==> config.mk <==
export PLATFORM = ihp-sg13g2
export DESIGN_NAME = tt_um_serial_subtractor_christ
export DESIGN_NICKNAME = d
export VERILOG_FILES = /design/src/rtl/tt_um_serial_subtractor_christ.sv
export SDC_FILE = /design/constraint.sdc
export NUM_CORES = 1
export LEC_CHECK = 0
export BUFFER_PORTS_ARGS = -buffer_cell sg13g2_buf_2
export CORE_ASPECT_RATIO = 0.6
export CORE_MARGIN = 17
export CORE_UTILIZATION = 40
export CTS_CLUSTER_DIAMETER = 50
export CTS_CLUSTER_SIZE = 7
export DETAILED_ROUTE_END_ITERATION = 10
export SETUP_SLACK_MARGIN = 0.3
export SLEW_MARGIN = 30
export SYNTH_ARGS = -nofsm -noshare
export SYNTH_HDL_FRONTEND = slang
export SYNTH_SLANG_ARGS = --single-unit
==> constraint.sdc <==
create_clock -name clk -period 2 [get_ports clk]
set_input_delay 0.1 -clock clk [delete_from_list [all_inputs] [get_ports clk]]
set_output_delay 0.1 -clock clk [all_outputs]
set_load 0.005 [all_outputs]
==> src/rtl/tt_um_serial_subtractor_christ.sv <==
// rtl/tt_um_serial_subtractor_christ.sv - bit-serial 6-bit subtractor tile, D = A - B, LSB first
module tt_um_serial_subtractor_christ #(
    parameter int WIDTH = 6
) (
    input  logic       clk,
    input  logic       rst_n,
    input  logic       ena,
    input  logic [7:0] ui_in,
    input  logic [7:0] uio_in,
    output logic [7:0] uo_out,
    output logic [7:0] uio_out,
    output logic [7:0] uio_oe
);

    localparam int CW = $clog2(WIDTH);

    typedef enum logic [1:0] {
        IDLE = 2'd0,
        RUN  = 2'd1,
        DONE = 2'd2
    } state_t;

    state_t           state;
    state_t           state_next;
    logic             start_q;
    logic             start_edge;
    logic             load;
    logic             last_bit;
    logic [WIDTH-1:0] a_sh;
    logic [WIDTH-1:0] b_sh;
    logic [WIDTH-1:0] d_sh;
    logic [WIDTH-1:0] d_sh_next;
    logic [WIDTH-1:0] d_out;
    logic             br;
    logic             br_next;
    logic             d_bit;
    logic             borrow_out;
    logic             done;
    logic [CW-1:0]    cnt;
    logic             unused_ok;

    // ena and the spare input bits carry no function in this tile
    assign unused_ok = &{1'b0, ena, ui_in[6], uio_in[7:6]};

    assign start_edge = ui_in[7] & ~start_q;

    // One full-subtractor bit per clock; the difference bit enters d_sh at the MSB
    always_comb begin
        d_bit     = a_sh[0] ^ b_sh[0] ^ br;
        br_next   = (~a_sh[0] & b_sh[0]) | (~(a_sh[0] ^ b_sh[0]) & br);
        d_sh_next = {d_bit, d_sh[WIDTH-1:1]};
    end

    // Next-state logic: a start edge loads from IDLE/DONE, RUN ends after WIDTH bits
    always_comb begin
        state_next = state;
        load       = 1'b0;
        last_bit   = 1'b0;
        case (state)
            IDLE, DONE: begin
                if (start_edge) begin
                    load       = 1'b1;
                    state_next = RUN;
                end
            end
            RUN: begin
                if (cnt == CW'(WIDTH - 1)) begin
                    last_bit   = 1'b1;
                    state_next = DONE;
                end
            end
            default: state_next = IDLE;
        endcase
    end

    // State register
    always_ff @(posedge clk) begin
        if (!rst_n) begin
            state <= IDLE;
        end else begin
            state <= state_next;
        end
    end

    // Operand shifters, borrow flop, bit counter and committed result
    always_ff @(posedge clk) begin
        if (!rst_n) begin
            start_q    <= 1'b1;
            a_sh       <= '0;
            b_sh       <= '0;
            d_sh       <= '0;
            br         <= 1'b0;
            cnt        <= '0;
            d_out      <= '0;
            borrow_out <= 1'b0;
            done       <= 1'b0;
        end else begin
            start_q <= ui_in[7];
            if (load) begin
                a_sh <= ui_in[WIDTH-1:0];
                b_sh <= uio_in[WIDTH-1:0];
                d_sh <= '0;
                br   <= 1'b0;
                cnt  <= '0;
                done <= 1'b0;
            end else if (state == RUN) begin
                a_sh <= a_sh >> 1;
                b_sh <= b_sh >> 1;
                d_sh <= d_sh_next;
                br   <= br_next;
                cnt  <= cnt + CW'(1);
                if (last_bit) begin
                    d_out      <= d_sh_next;
                    borrow_out <= br_next;
                    done       <= 1'b1;
                end
            end
        end
    end

    assign uo_out  = {done, borrow_out, d_out};
    assign uio_out = 8'h00;
    assign uio_oe  = 8'h00;

endmodule
==> flow_summary.yaml, run 1 <==
final_layout:
  area_growth_pct: 15.9
  antenna_cells: 0
  drive_above_1_share: 0.181
  final.fill_count: 454
  regArea_um2: 1570
  multi_input_area_um2: 1120
  final_nets: 258
  final_core_util: 0.486
grt:
  grt_max_degree: 9
  grt_pass1_wl_um: 7530
  grt-ovfl-total: 0
  grt_util_all_layers: 0.0470
  grt_pass1_vias: 1261
  antenna_found_initial: 0
clocking:
  postCtsSetupRepairBufs: 0
  htree_levels: 3
  cts.repair.resized: 0
  cts-buffers-inserted: 9
  clock_latency_ns: 0.22
  cts_max_path_buffers: 2
  cts-root-buf: "buf_4"
  cts_tree: "built"
  hold_buffers: 0
  clk_pin_slew_worst_paths_ns: 0.04
  cts_sinks: 32
sta:
  relSlewSlack: 0.908
  setup_ws_ns: 0.898
  min_period_over_period: 0.551
  fin_tns_setup_ns: 0
  skew_ns: 0.00237
  finalSetupViolations: 0
  drv_fanout: 0
  finalHoldViolCount: 0
  grt_setup_unrepaired: "no"
  drv_slew: 0
  fmax_mhz: 908
  tightest_slew_ns: 0.231
  min_period_ns: 1.10
floorplan:
  rows: 17
  tap_cells: 0
  die_y_um: 101
  die_w_um: 146
  core_area_um2: 7130
  ios: 43
  start_util: 0.419
  die-area_um2: 14700
synth:
  synth-seq-area-share: 0.525
  avgSynthCellArea_um2: 16.9
  synth_area_um2: 2980
  yosysUniqueCellTypes: 26
  netlist.area_leader.share: 0.525
  synth.top_cells.by_area: "dfrbpq_1, nor2_1, a21oi_1, nand2_1, nor3_2"
  synth_top_area_cell: "dfrbpq_1"
  yosysWarnings: 1
  synth-seq-cells: 32
  syn_inst: 177
  yosysMostFrequentCell: "dfrbpq_1"
  yosys-top-cells-count: "dfrbpq_1, nor2_1, nand2_1, buf_1, a21oi_1"
  synth_ff_type: "dfrbpq_1"
setup_path:
  critPathMaxFanout: 8
  crit_path_top_delay_cell: "buf_1"
  required_ns: 2.10
  worstPathArrival_ns: 1.20
  crit_type: "reg -> reg"
  crit_path_end_kind: "flop"
  reg2reg_depth: 5
  crit_chain: "nor2b_2 -> buf_1 -> mux2_1 -> nor2_1 -> nor3_2"
  start_kind: "flop"
  critPathMaxStageDelay_ns: 0.23
min_path:
  worstHoldPathCells: 2
  hold_path_class: "in -> reg"
route:
  metal4WireLength_um: 0
  drc: 0
  ant_nets: 0
  drt-metal2-wl_um: 2420
  vias: 1134
  viasPerCell: 4.78
  detail_route.wl_per_cell_um: 19.2
  totalWireLength_um: 4540
  highest_layer: "Metal3"
  drt_iter0_markers: 39
  firstDrtPassIters: 3
  wl_metal3_um: 2120
placement:
  dp.final_hpwl_um: 3550
  preCtsSetupSlack_ns: 0.894
  io_buffer_count: 22
  place_congestion: 0.472
run_status:
  run_status: "finished clean"
flow_run:
  max-cap-violations: 0
pwr:
  peakVddDrop_mv: 3.67
  leakage_nw: 235
  power.density_nw_per_um2: 365
[cell usage in the layout (no fill, tap or decap)]
| cell | count |
|---|---|
| dfrbpq_1 | 32 |
| tiehi | 32 |
| nor2_1 | 25 |
| buf_2 | 22 |
| nand2_1 | 21 |
| a21oi_1 | 18 |
| tielo | 16 |
| buf_1 | 11 |
| nor3_2 | 9 |
| buf_4 | 9 |
| mux2_1 | 8 |
| o21ai_1 | 7 |
| nand3_1 | 5 |
| nand2b_1 | 4 |
| xnor2_1 | 3 |
| a22oi_1 | 3 |
| inv_1 | 2 |
| nor2b_1 | 2 |
| xor2_1 | 2 |
| or2_1 | 1 |
| nor2b_2 | 1 |
| nand2_2 | 1 |
| nand3b_1 | 1 |
| nor2_2 | 1 |
| and2_1 | 1 |
[worst max-delay path, delay by kind of cell, from the launching register on]
kind / cells / cell delay, ns
buf+inv: 1 / 0.23
flops: 1 / 0.22
mux: 1 / 0.21
simple gates: 3 / 0.34
[logic make-up (layout without fill, tap and decap cells)]
logic type | Yosys count | after routing | share of synthesized area
xor gates and xnor gates | 5 | 5 | 0.0243
DFF | 32 | 32 | 0.525
muxes | 8 | 8 | 0.0486
buffers and inverters | 30 | 44 | 0.0936
and+or+nand+nor | 72 | 72 | 0.216
other | 2 | 48 | 0.00486
AOI/OAI and AO/OA | 28 | 28 | 0.0869
[final timing paths]
kind	to	slack, ns	start
min reg2reg	done	0.30	done
min	start_q	0.03	rst_n
max	b_sh[2]	0.90	state[0]
max reg2reg	b_sh[2]	0.90	state[0]
[power by group]
group | switching (W) | internal, W
logic | 0.0000427 | 0.0000276
clock network | 0.000140 | 0.000164
registers | 0.00000650 | 0.000883
total | 0.000190 | 0.00107
[final cells by class]
| type | count | share of cell area |
|---|---|---|
| multi-input combinational | 113 | 0.325 |
| sequential | 32 | 0.453 |
| clock buffer | 9 | 0.0378 |
| tie | 48 | 0.101 |
| inverter | 2 | 0.00315 |
| timing repair buffer | 33 | 0.0808 |
[flip-flops by register name, summed over array words and instances, names as in the netlist, 2 cells and up]
signal / count
a_sh: 6
b_sh: 6
cnt: 3
d_out: 6
d_sh: 5
state: 2
[layer usage]
layer	up-vias	track usage
Metal1	661	-
Metal2	473	0.106
Metal3	0	0.0844
Metal4	0	0
Metal5	-	0
[stage by stage]
stage	instances	hold slack (ns)	instance area [um^2]	power, W
2_1_floorplan	223	0.173	3320	0.000958
3_3_place_gp	228	0.254	3330	0.000967
3_5_place_dp	228	0.254	3330	0.000968
4_1_cts	237	0.0153	3460	0.00127
5_1_grt	237	0.000821	3460	0.00131
6_report	237	0.0261	3460	0.00126
Power figures use the tool's default switching activity.
==> inputs of run 2 (changes only) <==
--- a/config.mk
+++ b/config.mk
@@ -12,6 +12,7 @@
 export CTS_CLUSTER_DIAMETER = 50
 export CTS_CLUSTER_SIZE = 7
 export DETAILED_ROUTE_END_ITERATION = 10
+export PLACE_DENSITY = 0.65
 export SETUP_SLACK_MARGIN = 0.3
 export SLEW_MARGIN = 30
 export SYNTH_ARGS = -nofsm -noshare
==> constraint.sdc (replaced) <==
create_clock -name clk -period 0.9 [get_ports clk]
set_input_delay 0.045 -clock clk [delete_from_list [all_inputs] [get_ports clk]]
set_output_delay 0.045 -clock clk [all_outputs]
set_load 0.005 [all_outputs]
==> run 2 against run 1 <==
  * The run now ends with negative setup slack unresolved
  * Worst hold slack got worse by 0.0018 ns
  * Utilization grew 9.7 points
  * Power rose by 140%
  * Maximum frequency up 19%
  * Register-to-register slack lost 0.92 ns
  * First-iteration DRC count did not move
  * Combinational power grew to 3.5 times the previous value
  * Flip-flop and latch count unchanged
  * Clock power grew to 2.6 times the previous value
  * Sequential power grew 120%
==> flow_summary.yaml, run 2 (synthesized netlist as in run 1, its figures left out) <==
final_layout:
  layout_commonest_cell: "tiehi"
  reg_top3: "a_sh: 6 flops, b_sh: 6 flops, d_out: 6 flops"
  drive_above_1_share: 0.366
  final_nets: 294
  fin_cells: 279
  final_cell_mix: "tiehi, buf_2, buf_1"
  final.fill_count: 382
  antenna_cells: 0
  multi_input_area_um2: 1250
  area_growth_pct: 39.1
  regArea_um2: 1580
pwr:
  total_power_w: 0.00301
  leakage_nw: 212
  power.density_nw_per_um2: 725
  peakVddDrop_mv: 7.66
placement:
  preCtsSetupSlack_ns: -0.00250
  io_buffer_count: 22
  dp.final_hpwl_um: 3710
  place_congestion: 0.452
  dp_cells: 237
clocking:
  htree_levels: 3
  cts-root-buf: "buf_4"
  clk_pin_slew_worst_paths_ns: 0.04
  cts_max_path_buffers: 2
  cts-buffers-inserted: 9
  clock_latency_ns: 0.22
  cts_sinks: 32
  cts_tree: "built"
route:
  drc: 0
  drt_iter0_markers: 39
  viasPerCell: 4.67
  ant_nets: 0
  detail_route.wl_per_cell_um: 19.7
  firstDrtPassIters: 5
  totalWireLength_um: 5490
  vias: 1302
sta:
  fmax_mhz: 1080
  setup_ws_ns: -0.0241
  grt_setup_unrepaired: "yes"
  drv_slew: 0
  relSlewSlack: 0.930
  fin_tns_setup_ns: -0.0748
  finalHoldViolCount: 0
  skew_ns: 0.00430
  finalSetupViolations: 7
  whs_ns: 0.0242
  drv_fanout: 0
  tightest_slew_ns: 0.176
  min_period_over_period: 1.03
  min_period_ns: 0.924
floorplan:
  tap_cells: 0
  die_w_um: 146
  ios: 43
  rows: 17
  die-area_um2: 14700
  die_y_um: 101
  core_area_um2: 7130
  start_util: 0.419
grt:
  antenna_found_initial: 0
  grt-busiest-layer: "Metal2"
  grt_max_degree: 9
  grt_use_metal2: 0.130
  grt_util_all_layers: 0.0521
  gr-usage-metal3: 0.0842
  grt_pass1_vias: 1413
  grt_pass1_wl_um: 8450
  grt.metal4_usage: 0
  grt-ovfl-total: 0
setup_path:
  crit_chain: "nor2b_2 -> buf_8 -> nand3_1 -> xor2_1 -> nor2_1"
  crit_path_top_delay_cell: "nor2b_2"
  worstPathArrival_ns: 1.03
  required_ns: 1.00
  crit_path_end_kind: "flop"
  critPathTopFamily: "simple AND/OR/NAND/NOR gates"
  start_kind: "flop"
  path_buf_inv: 1
  critPathMaxFanout: 5
  crit_type: "reg -> reg"
  critPathMaxStageDelay_ns: 0.21
run_status:
  run_status: "finished, violations left"
  failed_checks: "negative setup slack"
flow_run:
  max-cap-violations: 0
min_path:
  hold_path_class: "in -> reg"
-- run 2: cell types whose count changed in the layout (fill, tap and decap cells not counted), sizes merged --
cell         change
dlygate4sd3      +4
buf             +38
-- run 2: stage by stage --
step	util	area [um^2]
3_5_place_dp	0.486	3460
2_1_floorplan	-	3430
4_1_cts	0.544	3880
5_1_grt	0.583	4150
6_report	0.583	4150
3_3_place_gp	0.486	3460
-- run 2: worst register-to-register path: stages, from the launching register on --
cell and delay [ns]:
dfrbpq_2 0.20, nor2b_2 0.21, buf_8 0.13, nand3_1 0.09
xor2_1 0.12, nor2_1 0.05
-- run 2: metal layers --
layer / vias up / part of all wire / wire (um)
Metal5: - / 0 / 0
Metal4: 0 / 0.0062 / 34
Metal3: 14 / 0.40 / 2220
Metal2: 547 / 0.59 / 3240
Metal1: 741 / - / -
-- run 2: final cells by class --
class                           count  area share
Multi-Input combinational cell    113       0.302
Clock buffer                       15      0.0419
Sequential cell                    32       0.380
Tie cell                           48      0.0839
Timing Repair Buffer               69       0.190
Inverter                            2     0.00262
-- run 2: worst paths after layout --
path	startpoint	to	slack, ns	cells after the start
worst max-delay path	state[0]	cnt[2]	-0.02	5
worst min register to register	d_sh[1]	d_out[0]	0.31	2
worst min-delay path	ui_in[2]	a_sh[2]	0.02	3
worst max register to register	state[0]	cnt[2]	-0.02	5
-- run 2: timing repair --
action                                 4_1_cts  5_1_grt
setup buffers                               10       13
hold buffers                                 4        0
resized for setup                           23       31
pin swaps                                    8       26
endpoints found under the hold margin        3        0
setup endpoints to repair                   31       31
-- run 2: power by group --
| part | total (W) | switching (W) | internal [W] |
|---|---|---|---|
| clock | 0.000784 | 0.000345 | 0.000440 |
| combinational | 0.000249 | 0.000122 | 0.000127 |
| sequential | 0.00198 | 0.0000154 | 0.00196 |
| total | 0.00301 | 0.000482 | 0.00253 |
